--- src/rtl/int_div_pkg.sv ---
// Shared types, widths and message helpers for the iterative unsigned divider.
package int_div_pkg;

  typedef enum logic [1:0] {
    StIdle = 2'd0,
    StCalc = 2'd1,
    StDone = 2'd2
  } state_e;

  localparam int unsigned DefaultNbits = 32;
  localparam int unsigned ReqW         = 2 * DefaultNbits;
  localparam int unsigned RespW        = 2 * DefaultNbits;

  function automatic logic [ReqW-1:0] pack_req(input logic [DefaultNbits-1:0] dividend,
                                               input logic [DefaultNbits-1:0] divisor);
    return {dividend, divisor};
  endfunction

  function automatic logic [RespW-1:0] pack_resp(input logic [DefaultNbits-1:0] remainder,
                                                 input logic [DefaultNbits-1:0] quotient);
    return {remainder, quotient};
  endfunction

  function automatic logic [DefaultNbits-1:0] req_dividend(input logic [ReqW-1:0] msg);
    return msg[ReqW-1:DefaultNbits];
  endfunction

  function automatic logic [DefaultNbits-1:0] req_divisor(input logic [ReqW-1:0] msg);
    return msg[DefaultNbits-1:0];
  endfunction

  function automatic logic [DefaultNbits-1:0] resp_remainder(input logic [RespW-1:0] msg);
    return msg[RespW-1:DefaultNbits];
  endfunction

  function automatic logic [DefaultNbits-1:0] resp_quotient(input logic [RespW-1:0] msg);
    return msg[DefaultNbits-1:0];
  endfunction

endpackage

--- src/rtl/int_div_iterative_dpath.sv ---
// Restoring-division datapath: remainder/quotient register R, divisor register D,
// N+1-bit compare and the shift/merge step.
module int_div_iterative_dpath
  import int_div_pkg::*;
#(
  parameter int unsigned p_nbits = DefaultNbits
) (
  input  logic                 clk,
  input  logic                 reset,
  input  logic                 load,
  input  logic                 step,
  input  logic                 use_diff,
  input  logic [p_nbits-1:0]   dividend,
  input  logic [p_nbits-1:0]   divisor,
  output logic                 sub_ok,
  output logic [2*p_nbits-1:0] rem_quo
);

  logic [2*p_nbits-1:0] r_q;
  logic [p_nbits-1:0]   d_q;
  logic [p_nbits:0]     upper;
  logic [p_nbits-1:0]   diff;
  logic [2*p_nbits-1:0] r_step;

  // Upper window of {R, 0}: keeps the bit shifted out of R so large divisors compare right.
  assign upper  = r_q[2*p_nbits-1:p_nbits-1];
  assign sub_ok = upper >= {1'b0, d_q};
  // When upper >= D the true difference fits in N bits, so the low N bits suffice.
  assign diff   = upper[p_nbits-1:0] - d_q;

  always_comb begin
    r_step = {r_q[2*p_nbits-2:0], 1'b0};
    if (use_diff) begin
      r_step = {diff, r_q[p_nbits-2:0], 1'b1};
    end
  end

  always_ff @(posedge clk) begin
    if (reset) begin
      r_q <= '0;
      d_q <= '0;
    end else if (load) begin
      r_q <= {{p_nbits{1'b0}}, dividend};
      d_q <= divisor;
    end else if (step) begin
      r_q <= r_step;
    end
  end

  assign rem_quo = r_q;

endmodule

--- src/rtl/int_div_iterative.sv ---
// Iterative unsigned divider with val/rdy streams: one restoring step per cycle,
// N CALC cycles then a DONE cycle holding {remainder, quotient}.
module int_div_iterative
  import int_div_pkg::*;
#(
  parameter int unsigned p_nbits = DefaultNbits
) (
  input  logic                 clk,
  input  logic                 reset,
  input  logic                 istream_val,
  output logic                 istream_rdy,
  input  logic [2*p_nbits-1:0] istream_msg,
  output logic                 ostream_val,
  input  logic                 ostream_rdy,
  output logic [2*p_nbits-1:0] ostream_msg
);

  localparam int unsigned CntW = $clog2(p_nbits);
  localparam logic [CntW-1:0] LastCnt = CntW'(p_nbits - 1);

  state_e          state;
  logic [CntW-1:0] cnt;
  logic            load;
  logic            step;
  logic            sub_ok;

  assign load = (state == StIdle) && istream_val && istream_rdy;
  assign step = (state == StCalc);

  // istream_rdy/ostream_val are registered alongside the state so that they drop
  // during reset and never depend combinationally on any input.
  always_ff @(posedge clk) begin
    if (reset) begin
      state       <= StIdle;
      cnt         <= '0;
      istream_rdy <= 1'b0;
      ostream_val <= 1'b0;
    end else begin
      case (state)
        StIdle: begin
          istream_rdy <= 1'b1;
          if (istream_val && istream_rdy) begin
            state       <= StCalc;
            cnt         <= '0;
            istream_rdy <= 1'b0;
          end
        end
        StCalc: begin
          cnt <= cnt + 1'b1;
          if (cnt == LastCnt) begin
            state       <= StDone;
            ostream_val <= 1'b1;
          end
        end
        StDone: begin
          if (ostream_rdy) begin
            state       <= StIdle;
            ostream_val <= 1'b0;
            istream_rdy <= 1'b1;
          end
        end
        default: begin
          state       <= StIdle;
          istream_rdy <= 1'b0;
          ostream_val <= 1'b0;
        end
      endcase
    end
  end

  int_div_iterative_dpath #(
    .p_nbits(p_nbits)
  ) u_dpath (
    .clk     (clk),
    .reset   (reset),
    .load    (load),
    .step    (step),
    .use_diff(sub_ok),
    .dividend(istream_msg[2*p_nbits-1:p_nbits]),
    .divisor (istream_msg[p_nbits-1:0]),
    .sub_ok  (sub_ok),
    .rem_quo (ostream_msg)
  );

endmodule
--- config.mk ---
export PLATFORM = ihp-sg13g2
export DESIGN_NAME = int_div_iterative
export DESIGN_NICKNAME = d
export VERILOG_FILES = /design/src/rtl/int_div_pkg.sv /design/src/rtl/int_div_iterative_dpath.sv /design/src/rtl/int_div_iterative.sv
export SDC_FILE = /design/constraint.sdc
export NUM_CORES = 1
export LEC_CHECK = 0
export ABC_AREA = 1
export BUFFER_PORTS_ARGS = -buffer_cell sg13g2_buf_4
export CORE_MARGIN = 24
export CORE_UTILIZATION = 57
export DETAILED_ROUTE_END_ITERATION = 16
export PLACE_DENSITY = 0.83
export SYNTH_ARGS = -nofsm -noshare
export SYNTH_HDL_FRONTEND = slang
export SYNTH_SLANG_ARGS = --single-unit
--- constraint.sdc ---
create_clock -name clk -period 3.3 [get_ports clk]
set_clock_uncertainty 0.15 [all_clocks]
set_input_delay 0.495 -clock clk [delete_from_list [all_inputs] [get_ports clk]]
set_output_delay 0.495 -clock clk [all_outputs]
set_load 0.02 [all_outputs]
==> Implementation_results.wiki, run 1 <==
{| class="wikitable"
! Metric !! Value
|-
| Outcome || complete, but fails checks
|-
| Failing checks || fanout limit
|-
| Hold bufs inserted after CTS || 0
|-
| Via count of the first global-routing pass || 5888
|-
| Relative max-transition margin || 85.6%
|-
| Number of port buffers || 133
|-
| TritonCTS clock tree || done
|-
| Initial antenna violation count || 0
|-
| Synth Register Bits || 105
|-
| Number of filler instances in the final layout || 958
|-
| Hold Vio Cnt, Final || 0
|-
| First-pass GRT wire length || 37.3 mm
|-
| Type of the most critical hold path || reg2reg
|-
| Post-placement cell area || 14100 µm²
|-
| Post-Place Worst Slack || 0.372 ns
|-
| Worst Tran Pin Value || 0.361 ns
|-
| Arrival @ worst endpoint || 2.97 ns
|-
| Floorplan die area || 36400 µm²
|-
| Area growth from synthesis to layout || 27.7%
|-
| Number of sinks driven by the clock tree || 105
|-
| Critical Path Source || u_dpath.rem_quo[33]
|-
| Design area || 14900 µm²
|-
| CP Max Fanout || 8
|-
| Tapcells inserted || 0
|-
| Detailed placer's ending HPWL || 18.6 mm
|-
| Register area share after synthesis || 44.2%
|-
| Category of the worst setup path capture point || register
|-
| Total number of vias || 5717
|-
| Effective utilization at floorplan || 58.4%
|-
| Total detailed-routing wirelength || 23.0 mm
|-
| Layout cell share with drive strength beyond 1 || 19.9%
|-
| Number of buffers added by the clock tree synthesis step || 17
|-
| Setup repair after global routing missed its margin || no
|-
| Ratio of total power to cell area || 269 nW/µm²
|-
| DR WL/cell || 21.3 µm
|-
| Post-CTS Setup Bufs || 0
|-
| Kind of cell adding the most delay to the critical path || simple AND/OR/NAND/NOR gates
|-
| Worst Min Path Start || u_dpath.d_q[23]
|-
| Critical Path Most Common Cell || sg13g2_nand2_2
|-
| Setup-violating endpoint count in the final report || 0
|-
| Vertical die dimension || 191 µm
|-
| Finished Layout Cells || 1078
|-
| Maximum clock insertion buffer count || 2
|-
| Core footprint || 19900 µm²
|-
| End of the worst register-to-register path || u_dpath.rem_quo[36]
|-
| Largest stage delay on the critical path || 0.23 ns
|-
| Worst-case register-to-register setup slack || 0.35 ns
|-
| Fin Setup TNS || 0 ns
|-
| Leakage || 411 nW
|-
| Count of boundary I/O pins || 134
|-
| Setup WS post-layout || 0.345 ns
|-
| Max-slew violation total from the final report || 0
|-
| Pins over their fanout limit || 1
|-
| Footprint of the multi-input gates || 5340 µm²
|-
| ANT cells || 0
|-
| Layout net count || 1141
|-
| Reg2reg path depth || 35
|-
| Stages on worst setup path || 35
|-
| Number of routed nets with antenna violations || 0
|-
| Classification of the worst setup path || reg2reg
|-
| Post-CTS sizing || 0
|-
| Root Buffer Master || sg13g2_buf_8
|-
| Register area || 5140 µm²
|-
| Die X-Extent || 191 µm
|-
| Worst-skew pair later-pin latency || 0.29 ns
|-
| Max Clock Freq || 0.338 GHz
|-
| Type of origin of the critical path || register
|-
| Top cell type by total area after synthesis || sg13g2_dfrbpq_1
|-
| Via/cell ratio || 5.30
|-
| Final routed DRC violation total || 0
|-
| Flip-flop cell with the highest count after synthesis || sg13g2_dfrbpq_1
|-
| Commonest cells in the netlist || sg13g2_a21oi_1 (111), sg13g2_dfrbpq_1 (105), sg13g2_nor2_1 (100)
|-
| Syn Inst Count || 834
|-
| Main area contributors after synthesis || sg13g2_dfrbpq_1 (44%), sg13g2_a21oi_1 (8.7%), sg13g2_nor2_1 (6.2%)
|-
| Most numerous cell in the Yosys netlist || sg13g2_a21oi_1
|-
| Violation count after the first detailed-routing iteration || 278
|-
| Maximum number of pins on one net before global-route repair || 17
|-
| Global-route congestion overflow total || 0
|-
| Synth top area share || 44.2%
|-
| Yosys warning count || 1
|-
| Period minus WS final || 2.95 ns
|-
| Synth Area per Inst || 14.0 µm²
|-
| All-Layer GR Usage || 8.77%
|-
| Number of placed instances with taps included || 1054
|-
| Routability congestion estimate || 0.554
|-
| End point of the critical path || u_dpath.rem_quo[36]
|-
| Post-route clock period utilization || 89.5%
|-
| Cell row count || 37
|-
| Launch point of the worst reg-to-reg path || u_dpath.rem_quo[33]
|-
| Number of unique standard cell types used by synthesis || 26
|-
| Clock Pin Slew Worst Setup and Hold Paths || 0.03 ns
|-
| Worst ir drop on vdd || 26.1 mV
|-
| Detailed-router iteration count before antenna repair || 4
|-
| Final hold slack || 0.154 ns
|-
| Required time at the worst-slack endpoint || 3.32 ns
|-
| Number of levels in the clock H-tree || 4
|-
| Post-synth design cell area || 11600 µm²
|-
| Slowest CP cell || sg13g2_dfrbpq_1
|-
| Number of maximum-capacitance violations || 0
|-
| CP bufs+invs || 2
|}
## worst reg2reg max path, delay by kind of cell (launching register included)
kind | cells | stage delay (ns)
DFF | 1 | 0.23
and+or+nand+nor | 28 | 1.62
xor gates and xnor gates | 1 | 0.14
buffers and inverters | 2 | 0.34
AOI/OAI and AO/OA | 4 | 0.33
## per-layer routing
metal | vias up | wire length [µm] | global-route usage [%]
Metal5 | - | 0 | 0
Metal4 | 0 | 616 | 0.0859
Metal3 | 97 | 10600 | 14.2
Metal2 | 2467 | 11800 | 21.7
Metal1 | 3153 | - | -
## worst min path at each step
| stage | end | depth (start not counted) | slack [ns] |
|---|---|---|---|
| 6_report | u_dpath.d_q[23] | 2 | 0.15 |
| 5_1_grt | u_dpath.rem_quo[0] | 2 | 0.17 |
| 4_1_cts | u_dpath.d_q[4] | 2 | 0.16 |
| 3_5_place_dp | u_dpath.d_q[4] | 2 | 0.15 |
| 3_3_place_gp | u_dpath.d_q[5] | 2 | 0.14 |
| 2_1_floorplan | u_dpath.d_q[3] | 2 | 0.13 |
## cell type report
class | count | share of cell area [%]
Multi-Input combinational cell | 567 | 35.9
Sequential cell | 105 | 34.6
Timing Repair Buffer | 192 | 15.9
Tie cell | 105 | 5.13
Clock buffer | 17 | 5.04
Inverter | 85 | 3.15
Clock inverter | 7 | 0.256
## logic make-up after synthesis
logic type	Yosys count	synth area share [%]
compound gates	231	20.2
simple gates	303	21.5
flops	105	44.2
buf+inv	161	9.85
xor+xnor	33	4.12
other cells	1	0.0624
## where the power goes
group,total [W],switching [W],internal [W]
sequential,0.00192,0.0000576,0.00186
clock,0.00111,0.000375,0.000732
combinational,0.000972,0.000581,0.000391
## metrics by stage
step                total power, W  utilization (%)
floorplan                  0.00272                -
global placement           0.00288             70.6
finish                     0.00400             74.5
CTS                        0.00402             74.5
detailed placement         0.00290             70.6
global route               0.00419             74.5
## flip-flops by register name, summed over array words and instances (netlist names)
| name | count |
|---|---|
| state | 2 |
| cnt | 5 |
| u_dpath.rem_quo | 64 |
| u_dpath.d_q | 32 |
| istream_rdy | 1 |
| ostream_val | 1 |
## layout by cell type, fill, tap and decap left out
cell type,count
sg13g2_nand2b_2,1
sg13g2_buf_16,16
sg13g2_buf_8,1
sg13g2_nor3_1,1
sg13g2_inv_2,3
sg13g2_xor2_1,17
sg13g2_a21o_1,1
sg13g2_tiehi,105
sg13g2_nand3_1,11
sg13g2_a221oi_1,33
sg13g2_buf_4,133
sg13g2_buf_2,2
sg13g2_nand2_2,44
sg13g2_buf_1,57
sg13g2_nor2b_2,2
sg13g2_xnor2_1,16
sg13g2_o21ai_1,70
sg13g2_inv_1,89
sg13g2_a21oi_2,13
sg13g2_nor2_1,100
sg13g2_nor2b_1,38
sg13g2_dfrbpq_1,105
sg13g2_and2_1,1
sg13g2_nand2_1,85
sg13g2_a22oi_1,3
sg13g2_a21oi_1,111
sg13g2_nand2b_1,20
Power figures use the tool's default switching activity.
==> run 2, diff against run 1 <==
ABC_AREA = not set   (was 1)
PLACE_DENSITY = 0.82   (was 0.83)
==> run 2 against run 1 <==
- the run still ends with fanout limit unresolved
- via count rose by 10%
- critical path type unchanged
- non-clock buffer count fell by 2
- critical path depth fell by 23
- flip-flop and latch count did not move
==> Implementation_results.wiki, run 2 <==
{| class="wikitable"
! Metric !! Value
|-
| Post-synth design cell area || 12200 µm² (+5.0%)
|-
| Root Buffer Master || sg13g2_buf_8
|-
| Most numerous cell in the Yosys netlist || sg13g2_a21oi_1
|-
| Flip-flop cell with the highest count after synthesis || sg13g2_dfrbpq_1
|-
| TritonCTS clock tree || done
|-
| Type of the most critical hold path || reg2reg
|-
| Stages on worst setup path || 12 (-66%)
|-
| Effective utilization at floorplan || 58.3% (-0.092 points)
|-
| Outcome || complete, but fails checks
|-
| Hold bufs inserted after CTS || 0 (unchanged)
|-
| Kind of cell adding the most delay to the critical path || simple AND/OR/NAND/NOR gates
|-
| Main area contributors after synthesis || sg13g2_dfrbpq_1 (42%), sg13g2_a21oi_1 (9.8%), sg13g2_nand2_1 (7.4%)
|-
| Setup repair after global routing missed its margin || no
|-
| Fraction of synthesized area in multiplexers || 0.149% (+0.15 points)
|-
| Share of synthesized cell area in and, or, nand and nor gates || 21.6% (+0.084 points)
|-
| Core footprint || 21000 µm² (+5.1%)
|-
| Fin Setup TNS || 0 ns (unchanged)
|-
| Number of routed nets with antenna violations || 0 (unchanged)
|-
| Cell row count || 38 (+2.7%)
|-
| Arrival @ worst endpoint || 2.73 ns (-0.24 ns)
|-
| Number of unique standard cell types used by synthesis || 36 (+38%)
|-
| Detailed-router iteration count before antenna repair || 5 (+1)
|-
| Top cell type by total area after synthesis || sg13g2_dfrbpq_1
|-
| Number of filler instances in the final layout || 993 (+3.7%)
|-
| Via/cell ratio || 5.77 (+8.8%)
|-
| Detailed placer's ending HPWL || 20.6 mm (+11%)
|-
| Worst-case register-to-register setup slack || 0.60 ns (+0.26 ns)
|-
| Vertical die dimension || 194 µm (+1.8%)
|-
| Synth top area share || 42.1% (-2.1 points)
|-
| Synth Area per Inst || 14.0 µm² (+0.27%)
|-
| Most frequent cells in the layout || sg13g2_buf_4 (133), sg13g2_a21oi_1 (132), sg13g2_nand2_1 (125)
|-
| Reg2reg path depth || 12 (-66%)
|-
| Post-CTS Setup Bufs || 0 (unchanged)
|-
| XOR/XNOR share of the synthesized area || 7.13% (+3.0 points)
|-
| Layout net count || 1155 (+1.2%)
|-
| Total number of vias || 6301 (+10%)
|-
| Category of the worst setup path capture point || register
|-
| Number of port buffers || 133 (unchanged)
|-
| Maximum clock insertion buffer count || 2 (unchanged)
|-
| Synth Register Bits || 105 (unchanged)
|-
| Number of sinks driven by the clock tree || 105 (unchanged)
|-
| Number of levels in the clock H-tree || 4 (unchanged)
|-
| Endpoint of the worst hold-timing path || state[0]
|-
| Die X-Extent || 194 µm (+1.8%)
|-
| Worst ir drop on vdd || 3.57 mV (-86%)
|-
| Via count of the first global-routing pass || 6334 (+7.6%)
|-
| Layout cell share with drive strength beyond 1 || 14.5% (-5.5 points)
|-
| Largest stage delay on the critical path || 0.45 ns (+0.22 ns)
|-
| Register area share after synthesis || 42.1% (-2.1 points)
|-
| Largest family of logic cells by synthesized area || simple AND/OR/NAND/NOR gates
|-
| Area growth from synthesis to layout || 25.1%
|-
| Worst Tran Pin Value || 0.496 ns (+0.135 ns)
|-
| Metal3 routed WL || 11.5 mm (+8.0%)
|-
| CP Max Fanout || 6 (-2)
|-
| Ratio of total power to cell area || 253 nW/µm² (-5.9%)
|-
| Yosys warning count || 1 (unchanged)
|-
| All-Layer GR Usage || 9.35% (+0.57 points)
|-
| Post-CTS sizing || 0 (unchanged)
|-
| End of the worst register-to-register path || u_dpath.rem_quo[56]
|-
| Count of boundary I/O pins || 134 (unchanged)
|-
| Max Clock Freq || 0.371 GHz (+9.6%)
|-
| Post-route clock period utilization || 81.7% (-7.8 points)
|-
| Global-route congestion overflow total || 0 (unchanged)
|-
| Commonest cells in the netlist || sg13g2_a21oi_1 (132), sg13g2_nand2_1 (125), sg13g2_dfrbpq_1 (105)
|-
| Detailed-routing wirelength on Metal2 || 13.7 mm (+16%)
|-
| Required time at the worst-slack endpoint || 3.33 ns (about the same)
|-
| Launch point of the worst reg-to-reg path || u_dpath.rem_quo[31]
|-
| Most common library cell in the layout ignoring fill and taps || sg13g2_buf_4
|-
| Number of flip-flops in the largest register || 64 (unchanged)
|-
| Slowest CP cell || sg13g2_a221oi_1
|-
| Period minus WS final || 2.70 ns (-0.258 ns)
|-
| Number of buffers added by the clock tree synthesis step || 17 (unchanged)
|-
| Max-slew violation total from the final report || 0 (unchanged)
|-
| Routability congestion estimate || 0.557 (+0.61%)
|-
| CP bufs+invs || 0 (-2)
|-
| Hold path depth || 1 (-1)
|-
| Worst Min Path Start || state[1]
|-
| ANT cells || 0 (unchanged)
|-
| Initial antenna violation count || 0 (unchanged)
|-
| Hold Vio Cnt, Final || 0 (unchanged)
|-
| Critical Path Source || u_dpath.rem_quo[31]
|-
| Critical Path Most Common Cell || sg13g2_a221oi_1
|-
| Final routed DRC violation total || 0 (unchanged)
|-
| Leakage || 445 nW (+8.3%)
|-
| Failing checks || fanout limit
|-
| CP cell instances || nand2b_2, a221oi_1, nor4_2, o21ai_1, nand3_1, a221oi_1, nor4_1, nor4_2, a221oi_1, o21ai_1, and4_1, or3_1
|-
| Violation count after the first detailed-routing iteration || 294 (+5.8%)
|-
| Relative max-transition margin || 80.2% (-5.4 points)
|-
| Number of maximum-capacitance violations || 0 (unchanged)
|-
| Setup-violating endpoint count in the final report || 0 (unchanged)
|-
| Tapcells inserted || 0 (unchanged)
|-
| Worst-skew pair later-pin latency || 0.30 ns (about the same)
|-
| Fraction of the mapped netlist area in compound gates || 20.6% (+0.40 points)
|-
| Clock Pin Slew Worst Setup and Hold Paths || 0.03 ns (about the same)
|-
| Total detailed-routing wirelength || 25.8 mm (+12%)
|-
| Classification of the worst setup path || reg2reg
|-
| DR WL/cell || 23.6 µm (+11%)
|-
| First-pass GRT wire length || 40.7 mm (+9.2%)
|-
| Finished Layout Cells || 1092 (+1.3%)
|-
| Type of origin of the critical path || register
|-
| Pins over their fanout limit || 1 (unchanged)
|-
| Floorplan die area || 37800 µm² (+3.7%)
|-
| Metal4 routed WL || 665 µm (+8.0%)
|-
| Syn Inst Count || 873 (+4.7%)
|-
| Number of placed instances with taps included || 1068 (+1.3%)
|-
| Maximum number of pins on one net before global-route repair || 17 (unchanged)
|}
[run 2: cell types whose count changed after synthesis, sizes merged, moves of 7 or more]
cell    previous run  this run
buf               76        99
a21oi            124       134
inv               85        36
nand4              0         7
xnor2             16        52
xor2              17         8
nor2b             40        32
nor2             100        53
nor3               1        22
nand2b            21        30
nor4               0         8
a22oi              3        36
a221oi            33        16
[run 2: area by class of cell]
cell class,count,area [µm²],share of cell area [%]
Inverter,36,196,1.28
Timing Repair Buffer,190,2340,15.3
Clock buffer,17,749,4.90
Sequential cell,105,5140,33.7
Clock inverter,7,38.1,0.249
Multi-Input combinational cell,632,6050,39.6
Tie cell,105,762,4.99
[run 2: worst max-delay path by stage]
| stage | endpoint | slack, ns |
|---|---|---|
| 2_1_floorplan | u_dpath.rem_quo[48] | 1.07 |
| 3_3_place_gp | u_dpath.rem_quo[56] | 0.75 |
| 3_5_place_dp | u_dpath.rem_quo[56] | 0.72 |
| 4_1_cts | u_dpath.rem_quo[56] | 0.66 |
| 5_1_grt | u_dpath.rem_quo[56] | 0.44 |
| 6_report | u_dpath.rem_quo[56] | 0.60 |
[run 2: worst register-to-register path, stage delays in order, from the launching register on]
cell and delay (ns):
sg13g2_dfrbpq_1 0.22, sg13g2_nand2b_2 0.13, sg13g2_a221oi_1 0.20, sg13g2_nor4_2 0.11
sg13g2_o21ai_1 0.21, sg13g2_nand3_1 0.23, sg13g2_a221oi_1 0.45, sg13g2_nor4_1 0.16
sg13g2_nor4_2 0.23, sg13g2_a221oi_1 0.10, sg13g2_o21ai_1 0.14, sg13g2_and4_1 0.18
sg13g2_or3_1 0.08
[run 2: kinds of logic (layout without fill, tap and decap cells)]
family | count (synthesis) | in the layout
flops | 105 | 105
compound gates | 258 | 258
xor+xnor | 60 | 60
mux | 1 | 1
buf+inv | 135 | 250
other cells | 1 | 105
simple gates | 313 | 313
[run 2: through the flow]
| step | utilization, % | total power (W) | area, µm² | setup WS, ns | hold WS, ns |
|---|---|---|---|---|---|
| after global routing | 72.9 | 0.00404 | 15300 | 0.440 | 0.182 |
| after CTS | 72.9 | 0.00388 | 15300 | 0.661 | 0.156 |
| after global placement | 69.2 | 0.00273 | 14500 | 0.754 | 0.133 |
| final | 72.9 | 0.00387 | 15300 | 0.603 | 0.161 |
| after floorplan | - | 0.00254 | 13000 | 1.07 | 0.137 |
| after detailed placement | 69.2 | 0.00275 | 14500 | 0.717 | 0.146 |
[run 2: routing by layer]
layer	global-route usage (%)	share of wire [%]
Metal3	14.6	44
Metal2	23.7	53
Metal4	0.0840	2.6
Metal5	0	0.12
[run 2: power breakdown]
| part | internal, W | total (W) | switching (W) |
|---|---|---|---|
| logic | 0.000380 | 0.000864 | 0.000483 |
| registers | 0.00182 | 0.00188 | 0.0000650 |
| clock network | 0.000732 | 0.00112 | 0.000391 |
==> run 3, diff against run 2 <==
CORE_UTILIZATION = 52   (was 57)
PLACE_DENSITY = 0.79   (was 0.82)
clock period = 2.3 ns   (was 3.3 ns; I/O delays follow)
==> run 3 against run 2 <==
- the flow finishes with violations (fanout limit, setup timing)
- critical endpoint unchanged
- combinational power is 78% higher
- first-iteration DRC count rose by 32%
- critical path depth grew 1
- sequential share of layout area decreased by 1.5 points
- non-clock buffer count rose by 74
- worst setup slack worse by 0.66 ns
- register-to-register slack got worse by 0.66 ns
- critical path type unchanged
==> Implementation_results.wiki, run 3 (synthesized netlist as in run 2, its figures left out) <==
{| class="wikitable"
! Metric !! Value
|-
| Number of flip-flops in the largest register || 64 (unchanged)
|-
| Number of levels in the clock H-tree || 4 (unchanged)
|-
| Period minus WS final || 2.36 ns (-0.336 ns)
|-
| Type of origin of the critical path || register
|-
| Detailed-routing wirelength on Metal2 || 14.6 mm (+7.2%)
|-
| Number of routed nets with antenna violations || 0 (unchanged)
|-
| First-pass GRT wire length || 42.6 mm (+4.7%)
|-
| Type of the most critical hold path || in2reg
|-
| Number of sinks driven by the clock tree || 105 (unchanged)
|-
| Total number of vias || 6668 (+5.8%)
|-
| Failing checks || fanout limit, setup timing
|-
| Finished Layout Cells || 1166 (+6.8%)
|-
| Layout net count || 1229 (+6.4%)
|-
| Via/cell ratio || 5.72 (-0.89%)
|-
| Worst ir drop on vdd || 18.3 mV (+410%)
|-
| Die X-Extent || 201 µm (+3.5%)
|-
| Global-route congestion overflow total || 0 (unchanged)
|-
| Detailed-router iteration count before antenna repair || 5 (unchanged)
|-
| Number of port buffers || 133 (unchanged)
|-
| Area growth from synthesis to layout || 31.5%
|-
| Fin Setup TNS || -0.0846 ns (-0.0846 ns)
|-
| Leakage || 506 nW (+13%)
|-
| Critical Path Source || u_dpath.rem_quo[44]
|-
| Number of maximum-capacitance violations || 0 (unchanged)
|-
| Max Clock Freq || 0.424 GHz (+14%)
|-
| Ratio of total power to cell area || 362 nW/µm² (+43%)
|-
| Classification of the worst setup path || reg2reg
|-
| Max-slew violation total from the final report || 0 (unchanged)
|-
| Most common library cell in the layout ignoring fill and taps || sg13g2_buf_4
|-
| Count of boundary I/O pins || 134 (unchanged)
|-
| Metal4 routed WL || 672 µm (+1.1%)
|-
| Setup-violating endpoint count in the final report || 3 (+3)
|-
| CP cell instances || nand2b_1, nand2_1, o21ai_1, a221oi_1, or2_1, or4_2, nand3b_1, a221oi_1, or2_2, buf_4, or4_1, a21oi_1, or3_1
|-
| Outcome || complete, but fails checks
|-
| Setup WS post-layout || -0.0609 ns (-0.664 ns)
|-
| Root Buffer Master || sg13g2_buf_8
|-
| Layout cell share with drive strength beyond 1 || 18.5% (+4.1 points)
|-
| Pins over their fanout limit || 1 (unchanged)
|-
| Relative max-transition margin || 83.0% (+2.7 points)
|-
| Worst-case register-to-register setup slack || -0.06 ns (-0.66 ns)
|-
| Vertical die dimension || 201 µm (+3.5%)
|-
| TritonCTS clock tree || done
|-
| Cell row count || 39 (+2.6%)
|-
| Floorplan die area || 40500 µm² (+7.2%)
|-
| Arrival @ worst endpoint || 2.40 ns (-0.33 ns)
|-
| Post-layout utilization of the core || 71.2% (-1.8 points)
|-
| Violation count after the first detailed-routing iteration || 388 (+32%)
|-
| Worst Min Path Start || istream_msg[28]
|-
| Final routed DRC violation total || 0 (unchanged)
|-
| Maximum clock insertion buffer count || 2 (unchanged)
|-
| Post-Place Worst Slack || -0.0477 ns (-0.765 ns)
|-
| Required time at the worst-slack endpoint || 2.34 ns (-0.99 ns)
|-
| Detailed placer's ending HPWL || 22.3 mm (+8.2%)
|-
| Number of placed instances with taps included || 1115 (+4.4%)
|-
| Maximum number of pins on one net before global-route repair || 17 (unchanged)
|-
| Launch point of the worst reg-to-reg path || u_dpath.rem_quo[44]
|-
| Most frequent cells in the layout || sg13g2_buf_4 (134), sg13g2_a21oi_1 (130), sg13g2_nand2_1 (122)
|-
| Hold bufs inserted after CTS || 0 (unchanged)
|-
| Effective utilization at floorplan || 54.1% (-4.2 points)
|-
| Metal3 routed WL || 12.8 mm (+11%)
|-
| Total detailed-routing wirelength || 28.1 mm (+8.8%)
|-
| ANT cells || 0 (unchanged)
|-
| Number of buffers added by the clock tree synthesis step || 17 (unchanged)
|-
| Clock Pin Slew Worst Setup and Hold Paths || 0.03 ns (about the same)
|-
| Post-route clock period utilization || 103% (+21 points)
|-
| Worst-skew pair later-pin latency || 0.30 ns (about the same)
|-
| Initial antenna violation count || 0 (unchanged)
|-
| Final Total Pwr || 0.00582 W (+50%)
|-
| Setup repair after global routing missed its margin || yes
|-
| Tapcells inserted || 0 (unchanged)
|-
| Core footprint || 22600 µm² (+7.7%)
|-
| DR WL/cell || 24.1 µm (+1.8%)
|-
| CP Max Fanout || 7 (+1)
|-
| Worst Tran Pin Value || 0.427 ns (-0.0687 ns)
|-
| Via count of the first global-routing pass || 6619 (+4.5%)
|-
| All-Layer GR Usage || 9.17% (-0.17 points)
|-
| Critical Path Most Common Cell || sg13g2_a221oi_1
|-
| Routability congestion estimate || 0.549 (-1.5%)
|-
| Largest stage delay on the critical path || 0.26 ns (-0.19 ns)
|-
| Hold Vio Cnt, Final || 0 (unchanged)
|-
| Slowest CP cell || sg13g2_or4_2
|-
| Category of the worst setup path capture point || register
|}
## run 3: cell types whose count changed in the layout (fill, tap and decap cells not counted), moves of 3 or more
cell,change
sg13g2_buf_1,+57
sg13g2_buf_2,+13
sg13g2_buf_8,+3
sg13g2_dfrbpq_1,-10
sg13g2_dfrbpq_2,+10
sg13g2_nand2_1,-3
sg13g2_nand2_2,+3
sg13g2_nor2_1,-16
sg13g2_nor2_2,+16
sg13g2_nor3_1,-4
sg13g2_nor3_2,+4
## run 3: cell type report
class | count | area [µm²]
Clock inverter | 7 | 38.1
Inverter | 36 | 196
Multi-Input combinational cell | 632 | 6200
Fill cell | 1127 | 6510
Timing Repair Buffer | 264 | 2960
Clock buffer | 17 | 749
Tie cell | 105 | 762
Sequential cell | 105 | 5160
## run 3: worst paths after layout
check | cells past startpoint | end
worst max-delay path | 13 | u_dpath.rem_quo[56]
worst max register to register | 13 | u_dpath.rem_quo[56]
worst min-delay path | 3 | u_dpath.d_q[28]
worst min register to register | 1 | state[0]
## run 3: metal layers
metal	vias to the layer above	track usage, %	part of all wire (%)
Metal3	153	15.3	45
Metal4	2	0	2.4
Metal2	3005	22.1	52
Metal1	3508	-	-
Metal5	-	0	0.014
## run 3: where the power goes
part | total (W) | switching, W | internal [W]
logic | 0.00154 | 0.000834 | 0.000704
clock network | 0.00159 | 0.000540 | 0.00105
registers | 0.00269 | 0.0000762 | 0.00261
total | 0.00582 | 0.00145 | 0.00437
## run 3: repair_timing
action,in CTS,in global routing
endpoints found under the setup margin,25,32
endpoints found under the hold margin,0,0
resized for setup,3,48
pin swaps,5,46
setup buffers,4,23
## run 3: per-stage QoR
stage	instance area (µm²)	hold WS, ns
after floorplan	13000	0.137
after global placement	14900	0.146
after detailed placement	14900	0.147
after CTS	15700	0.0405
after global routing	16100	0.0349
final	16100	0.0620
## run 3: worst max-delay path: cells and delay by family, from the launching register on
family / cells / cell delay (ns)
and+or+nand+nor: 8 / 1.18
buffers and inverters: 1 / 0.12
AOI/OAI and AO/OA: 4 / 0.54
DFF: 1 / 0.25
